### src/rtl/matmul_pkg.sv
// Shared types and width helpers for the matrix-multiply sequencer.
package matmul_pkg;
  typedef enum logic [1:0] {LOAD, COMPUTE, OUT} state_t;

  function automatic int idx_w(input int n);
    int w;
    w = $clog2(n * n);
    return (w < 1) ? 1 : w;
  endfunction

  function automatic int ptr_w(input int n);
    int w;
    w = $clog2(n);
    return (w < 1) ? 1 : w;
  endfunction
endpackage

### src/rtl/matrix_mult_sequencer_mac_unit.sv
// Single multiply-accumulate lane: combinational a*b + acc, registered accumulator.
module mac_unit #(
  parameter int WIDTH = 32
) (
  input  logic             clk,
  input  logic             rst_n,
  input  logic             i_en,
  input  logic             i_clr,
  input  logic [WIDTH-1:0] i_a,
  input  logic [WIDTH-1:0] i_b,
  output logic [WIDTH-1:0] o_sum
);
  logic [WIDTH-1:0] r_acc;
  logic [WIDTH-1:0] w_prod;

  // Products and sums wrap modulo 2^WIDTH by truncation.
  assign w_prod = i_a * i_b;
  assign o_sum  = r_acc + w_prod;

  always_ff @(posedge clk or negedge rst_n) begin
    if (!rst_n)     r_acc <= '0;
    else if (i_clr) r_acc <= '0;
    else if (i_en)  r_acc <= o_sum;
  end
endmodule

### src/rtl/matrix_mult_sequencer.sv
// Loads A then B as a serial stream, then emits C = A*B row-major, one MAC per cycle.
module matrix_mult_sequencer
  import matmul_pkg::*;
#(
  parameter int WIDTH       = 32,
  parameter int MATRIX_DIMS = 3
) (
  input  logic                              clk,
  input  logic                              rst_n,
  input  logic                              in_valid,
  output logic                              in_ready,
  input  logic [WIDTH-1:0]                  in_data,
  output logic                              out_valid,
  input  logic                              out_ready,
  output logic [WIDTH-1:0]                  out_data,
  output logic [idx_w(MATRIX_DIMS)-1:0]     out_index,
  output logic                              out_last,
  output logic                              busy
);
  localparam int N  = MATRIX_DIMS;
  localparam int NN = N * N;
  localparam int IW = idx_w(N);
  localparam int PW = ptr_w(N);
  localparam int LW = IW + 1;

  state_t           r_state, w_next;
  logic [LW-1:0]    r_load_cnt;
  logic [PW-1:0]    r_row, r_col, r_k;
  logic             r_out_valid, r_out_last;
  logic [WIDTH-1:0] r_out_data;
  logic [IW-1:0]    r_out_index;
  logic [WIDTH-1:0] r_mat_a [NN];
  logic [WIDTH-1:0] r_mat_b [NN];

  logic             w_in_fire, w_load_done, w_k_last, w_mac_en, w_mac_clr;
  logic [IW-1:0]    w_a_idx, w_b_idx;
  logic [WIDTH-1:0] w_sum;

  assign w_in_fire   = in_valid && (r_state == LOAD);
  assign w_load_done = w_in_fire && (r_load_cnt == LW'(2 * NN - 1));
  assign w_k_last    = (r_k == PW'(N - 1));
  assign w_a_idx     = IW'(r_row) * IW'(N) + IW'(r_k);
  assign w_b_idx     = IW'(r_k) * IW'(N) + IW'(r_col);

  mac_unit #(.WIDTH(WIDTH)) u_mac (
    .clk   (clk),
    .rst_n (rst_n),
    .i_en  (w_mac_en),
    .i_clr (w_mac_clr),
    .i_a   (r_mat_a[w_a_idx]),
    .i_b   (r_mat_b[w_b_idx]),
    .o_sum (w_sum)
  );

  always_ff @(posedge clk or negedge rst_n) begin
    if (!rst_n) r_state <= LOAD;
    else        r_state <= w_next;
  end

  always_comb begin
    w_next    = r_state;
    w_mac_en  = 1'b0;
    w_mac_clr = 1'b0;
    case (r_state)
      LOAD: begin
        if (w_load_done) begin
          w_next    = COMPUTE;
          w_mac_clr = 1'b1;
        end
      end
      COMPUTE: begin
        w_mac_en = 1'b1;
        if (w_k_last) begin
          w_mac_clr = 1'b1;
          w_next    = OUT;
        end
      end
      OUT: begin
        if (out_ready) w_next = r_out_last ? LOAD : COMPUTE;
      end
      default: w_next = LOAD;
    endcase
  end

  // Operand storage keeps its contents across reset; only the load counter restarts.
  always_ff @(posedge clk) begin
    if (w_in_fire) begin
      if (r_load_cnt < LW'(NN)) r_mat_a[r_load_cnt[IW-1:0]] <= in_data;
      else                      r_mat_b[IW'(r_load_cnt - LW'(NN))] <= in_data;
    end
  end

  always_ff @(posedge clk or negedge rst_n) begin
    if (!rst_n) begin
      r_load_cnt  <= '0;
      r_row       <= '0;
      r_col       <= '0;
      r_k         <= '0;
      r_out_valid <= 1'b0;
      r_out_last  <= 1'b0;
      r_out_data  <= '0;
      r_out_index <= '0;
    end else begin
      case (r_state)
        LOAD: begin
          if (w_in_fire) r_load_cnt <= w_load_done ? '0 : r_load_cnt + LW'(1);
          if (w_load_done) begin
            r_row <= '0;
            r_col <= '0;
            r_k   <= '0;
          end
        end
        COMPUTE: begin
          r_k <= w_k_last ? '0 : r_k + PW'(1);
          if (w_k_last) begin
            r_out_data  <= w_sum;
            r_out_index <= IW'(r_row) * IW'(N) + IW'(r_col);
            r_out_last  <= (r_row == PW'(N - 1)) && (r_col == PW'(N - 1));
            r_out_valid <= 1'b1;
          end
        end
        OUT: begin
          if (out_ready) begin
            r_out_valid <= 1'b0;
            if (r_out_last) begin
              r_load_cnt <= '0;
            end else if (r_col == PW'(N - 1)) begin
              r_col <= '0;
              r_row <= r_row + PW'(1);
            end else begin
              r_col <= r_col + PW'(1);
            end
          end
        end
        default: ;
      endcase
    end
  end

  assign in_ready  = (r_state == LOAD);
  assign busy      = (r_state != LOAD);
  assign out_valid = r_out_valid;
  assign out_data  = r_out_data;
  assign out_index = r_out_index;
  assign out_last  = r_out_last;
endmodule

### config.mk
export PLATFORM = ihp-sg13g2
export DESIGN_NAME = matrix_mult_sequencer
export DESIGN_NICKNAME = d
export VERILOG_FILES = /design/src/rtl/matmul_pkg.sv /design/src/rtl/matrix_mult_sequencer_mac_unit.sv /design/src/rtl/matrix_mult_sequencer.sv
export SDC_FILE = /design/constraint.sdc
export NUM_CORES = 2
export LEC_CHECK = 0
export ABC_AREA = 1
export BUFFER_PORTS_ARGS = -buffer_cell sg13g2_buf_2
export CAP_MARGIN = 10
export CORE_MARGIN = 24
export CORE_UTILIZATION = 60
export DETAILED_ROUTE_END_ITERATION = 10
export MAX_ROUTING_LAYER = Metal4
export PLACE_DENSITY_LB_ADDON = 0.3
export SKIP_LAST_GASP = 1
export SYNTH_ARGS = -nofsm -noshare
export SYNTH_HDL_FRONTEND = slang
export SYNTH_SLANG_ARGS = --single-unit
### constraint.sdc
create_clock -name clk -period 6.8 [get_ports clk]
set_input_delay 1.36 -clock clk [delete_from_list [all_inputs] [get_ports clk]]
set_output_delay 1.36 -clock clk [all_outputs]
set_load 0.005 [all_outputs]
; ---- After elaboration in Yosys (flattened, before gate mapping)
; Memory sizes are Yosys's and may differ from the RTL's.
; Cells that the tools add are included.
[op_classes]
n_addsub = 9
n_mul = 3
order_cmp = 1
eq_ne = 13
muxes = 36
n_reduce_logical = 16
[op_table]
columns = cell, n
row1 = $mux 32, 2
row2 = $add 32x32->32, 1
row3 = $mul 32x32->32, 1
row4 = $mux 2, 11
row5 = $mux 5, 4
row6 = $add 4x2->4, 3
row7 = $mux 1, 12
row8 = $pmux 2 s2, 3
row9 = $ne 2x2->1 const B, 5
row10 = $pmux 5 s2, 1
row11 = $reduce_bool 2->1, 5
row12 = $eq 2x2->1 const B, 4
row13 = $mul 2x2->4 const B, 2
row14 = $reduce_and 4->1, 2
row15 = $add 2x1->2 const B, 3
row16 = $pmux 2 s3, 1
row17 = $reduce_and 3->1, 2
row18 = $add 5x1->5 const B, 1
row19 = $eq 5x5->1 const B, 1
row20 = $lt 5x4->1 const B, 1
row21 = $reduce_and 5->1, 1
row22 = $ne 2x1->1 const B, 2
row23 = $pmux 1 s2, 2
row24 = $reduce_and 2->1, 2
row25 = 4 further kinds, 6
[word_totals]
regBits = 83
ram_bits = 576
inputBits = 36
output_inout_bits = 40
word_cells = 90
n_memories = 2
[mem_list]
columns = memory, words, width, rd, rd_ports_with_merged_regs, wr, line
row1 = r_mat_a, 9, 32, 1, 0, 1, matrix_mult_sequencer.sv:32  ; logic [WIDTH-1:0] r_mat_a [NN];
row2 = r_mat_b, 9, 32, 1, 0, 1, matrix_mult_sequencer.sv:33  ; logic [WIDTH-1:0] r_mat_b [NN];

; ---- Logic depth before layout (Yosys ltp)
; An unclocked memory read counts as a cell.
[depth]
depth_word = 7
ltp_mapped = 70
depth_no_buf = 64

; ---- Modules after synthesis
; Synthesis repeated with hierarchy kept, for this count alone.
[hier_totals]
hier_cells = 7447
hier_area_um2 = 94572.3
[by_module_without_submodules]
columns = module, instances, cells_each, area_per_inst_um2, seq_area_each_um2
row1 = matrix_mult_sequencer, 1, 3675, 56772.4, 30716.0
row2 = mac_unit, 1, 3772, 37799.9, 1567.6

; ---- Least setup slack after synthesis
; No wires, ideal clock.
[synth_path]
path_type = register to register
from = reg r_k[0]
to = reg u_mac.r_acc[31]
setup_ps = 120
arrival_ps = 4608
t_required_ps = 6680
slack_ps = 2072
path_stages_with_launch = 51
path_buffers = 10
period_less_slack_ps = 4728
path_cell_list = dfrbpq_1 buf_8 xor2_1 nand2_2 nand2_2 buf_8 nand2_2 buf_8 nand2_2 buf_8 buf_16 buf_16 buf_16 buf_16 mux2_1 a21oi_2 o21ai_1 nand2_1 (+15 left out) xor2_1 xor2_1 xor2_1 xnor2_1 nand2b_1 nand2_2 nor2_1 nand3_1 nand2_2 nand2_2 nand2_2 nand2_2 nand2_2 nand2_2 nand2_1 nand2_2 nand3_1 nand2_2
[synth_via]
elab_chain_len = 7
elab_cells_between_ends = 13
cone_classes = add/sub (3) / mul (2) / eq/ne (1) / mux (4) / reduce/logical (1) / memory (2)
[synth_rtl]
columns = item, line
row1 = "start, declared", matrix_mult_sequencer.sv:28  ; logic [PW-1:0] r_row, r_col, r_k;
row2 = "start signal, assigned", matrix_mult_sequencer.sv:114  ; r_k <= w_k_last ? '0 : r_k + PW'(1);
row3 = $mul 2x2->4, matrix_mult_sequencer.sv:43  ; assign w_b_idx = IW'(r_k) * IW'(N) + IW'(r_col);
row4 = $add 4x2->4, matrix_mult_sequencer.sv:43
row5 = $mem_v2 9x32, n/a
row6 = $mul 32x32->32, matrix_mult_sequencer_mac_unit.sv:17  ; assign w_prod = i_a * i_b;
row7 = $add 32x32->32, matrix_mult_sequencer_mac_unit.sv:18  ; assign o_sum = r_acc + w_prod;
row8 = $mux 32, matrix_mult_sequencer_mac_unit.sv:23  ; else if (i_en) r_acc <= o_sum;
row9 = $mux 32, matrix_mult_sequencer_mac_unit.sv:22  ; else if (i_clr) r_acc <= '0;
row10 = "end signal, assigned", matrix_mult_sequencer_mac_unit.sv:23
row11 = "end, declared", matrix_mult_sequencer_mac_unit.sv:13  ; logic [WIDTH-1:0] r_acc;
; Several ways; a longest one is shown, not always the timed one. The select of a mux whose other input is x is not followed.
; A chain may end at the register's enable or synchronous reset.

; ---- Worst setup path in the final report
[layout_path]
from = reg r_k[0]
to = reg u_mac.r_acc[30]
; The elaborated chain is that of the path after synthesis.

==> results by group <==
Synth
  – Netlist cell types: 37
  – Count leader, synth: nand2_1
  – Post-Synthesis Cells: 7147
  – Post-synth top cells: 1573 x nand2_1, 831 x o21ai_1, 659 x dfrbpq_1
  – Mapped cell area: 92880 sq um
  – Syn Area/Cell: 13.00 sq um
  – Synth area leader: dfrbpq_1
  – Post-synth top area share: 0.3476
  – Sequential area share after synthesis: 0.3476
  – Synthesis Warnings: 1
  – Top FF cell, synth: dfrbpq_1
  – Largest cells by area after synthesis: dfrbpq_1 35%, nand2_1 12%, o21ai_1 8.1%
  – Yosys reg bits: 659

Run
  – # Max-Cap Violations: 0

Clock tree
  – Cts hold-fix bufs: 0
  – Clk root buf: buf_16
  – H-tree Lvls: 4
  – CTS tree: built
  – CTS Sinks: 659
  – Worst-path clk slew: 20 ps
  – CTS buffer count: 100
  – Skew-Pair Late Insertion Delay: 370 ps
  – CTS max path bufs: 3

Layout
  – Layout area overhead: 10.42%
  – Final Util: 0.6701
  – Ant. Diodes: 0
  – Finished layout cell area: 102600 sq um
  – Proportion of layout cells with a drive suffix above 1: 0.05627
  – Nets@finish: 8109
  – Filler instances: 7815

Setup path
  – R2R Path Start: r_k[0]
  – Slowest library cell on the worst path: a22oi_1
  – Worst Path Class, Setup: register to register
  – CP required: 7020 ps
  – Worst R2R Setup Slack: 540 ps
  – Critical Path Sink Type: register
  – CP max FO: 8
  – Worst Reg-to-Reg Cells: 37
  – R2R Path End: u_mac.r_acc[30]
  – Most frequent CP cell: xor2_1
  – Worst setup SP type: register
  – Critical Path AT: 6480 ps
  – Max stage delay on crit path: 260 ps

Timing
  – Final Hold Fails: 0
  – Slew @ Worst Pin: 863.4 ps
  – Part of the cycle the worst path needs: 0.9202
  – Final setup violation count: 0
  – Final Critical Period: 6258 ps
  – Fmax: 159.8 MHz
  – Hold slack: 285.7 ps
  – Slew headroom: 0.6557
  – Max Transition Viols Final: 0
  – Number of max-fanout violations in the final report: 1
  – Final setup skew: 45.57 ps

Die
  – Chip Height: 441.4 um
  – Die area: 194900 sq um
  – Die width: 441.4 um
  – Starting Density: 0.6068
  – Core area: 153100 sq um
  – I/O pin count: 76
  – FP Rows: 103
  – Tapcell count: 0

Hold path
  – HP Class: register to register
  – Hold endpoint: r_mat_b[6][23]
  – Min-delay src: r_mat_b[6][23]
  – Hold Path Stages: 2

Global routing
  – First-pass GRT wire length: 319100 um
  – Largest net degree at the start of global routing: 17
  – Vias in the first global route: 46485
  – GRT Overall Usage: 0.1879
  – Initial antenna violation count: 1
  – Total gr overflow: 0

Placed design
  – Port Buffers: 75
  – Placed cell areas: 96450 sq um
  – GP Congestion: 0.6649
  – Post-DP HPWL: 170600 um

Drt
  – DRC viols: 0
  – Drt wl/cell: 26.27 um
  – Vias per inst: 6.047
  – Antenna Nets Post-Route: 0
  – Vias after detailed routing: 48896
  – DR iter-0 viols: 3468
  – Final WL: 212400 um
  – Drt pass-1 iters: 5

Run status
  – Status: complete, but fails checks
  – Failing checks: max-fanout violations
[registers in the layout, indices dropped and copies added, names as in the netlist]
register and cells:
r_mat_a 288, r_mat_b 288, out_data 32, u_mac.r_acc 32, r_load_cnt 5, out_index 4, r_col 2, r_k 2
r_row 2, r_state 2, out_last 1, out_valid 1
[layout make-up]
cell class | count | area (sq um) | share of cell area
inverter | 515 | 2894 | 0.02822
timing repair buffer | 681 | 5532 | 0.05394
clock buffer | 114 | 5149 | 0.05021
tie | 576 | 4180 | 0.04076
sequential | 659 | 32280 | 0.3148
clock inverter | 1 | 7.258 | 0.00007077
multi-input combinational | 5540 | 52510 | 0.5120
[placed cells by master, fill, tap and decap left out, types with 113 or more instances in the layout]
cell      synthesis  layout
nand2_1        1573    1550
o21ai_1         831     831
dfrbpq_1        659     659
tiehi             1     576
nor2_1          530     529
buf_1           202     525
inv_1           490     489
a21oi_1         447     442
xor2_1          421     421
xnor2_1         420     420
nand3_1         418     418
nand2b_1        318     317
nor2b_1         156     152
buf_2            76     133
buf_16           10     113
[worst max path at each step]
stage | start | endpoint | slack (ps)
after floorplan | r_k[0] | u_mac.r_acc[31] | 2070
after CTS | r_row[0] | u_mac.r_acc[30] | 330
final | r_k[0] | u_mac.r_acc[30] | 540
after global routing | r_row[0] | out_data[28] | -60
after global placement | r_row[0] | u_mac.r_acc[31] | 640
after detailed placement | r_row[0] | u_mac.r_acc[30] | 380
[through the flow]
stage,setup WS [ps],setup TNS [ps],std cells
final,542.4,0,8086
after CTS,334.1,0,8022
after global routing,-58.44,-95.62,8086
after global placement,641.9,0,7907
after floorplan,2072,0,7722
after detailed placement,383.3,0,7907
[cell families after synthesis]
group           count (synthesis)  synth area share
buf+inv                       947           0.08838
other cells                     1        0.00007814
simple gates                 3214            0.2766
flops                         659            0.3476
xor+xnor                      841            0.1314
compound gates               1435            0.1461
mux                            50          0.009768
[critical path, delay by kind of cell, from the launching register on]
family	cells	cell delay [ps]
compound gates	4	460
xor+xnor	18	3210
buf+inv	8	1510
flops	1	210
mux	1	210
simple gates	6	470
[layer usage]
metal / track usage / vias up / wire, um
Metal1: - / 24629 / -
Metal2: 0.3198 / 22245 / 101800
Metal3: 0.2181 / 2022 / 92380
Metal4: 0.01851 / 0 / 18180
Metal5: - / - / 0
[repair_timing]
item / in CTS / in global routing
setup buffers: 0 / 64
resized for setup: 0 / 63
setup endpoints to repair: 0 / 16
Power is not shown: default switching activity piles up to over one toggle a cycle in this logic, so the estimate is an artifact.
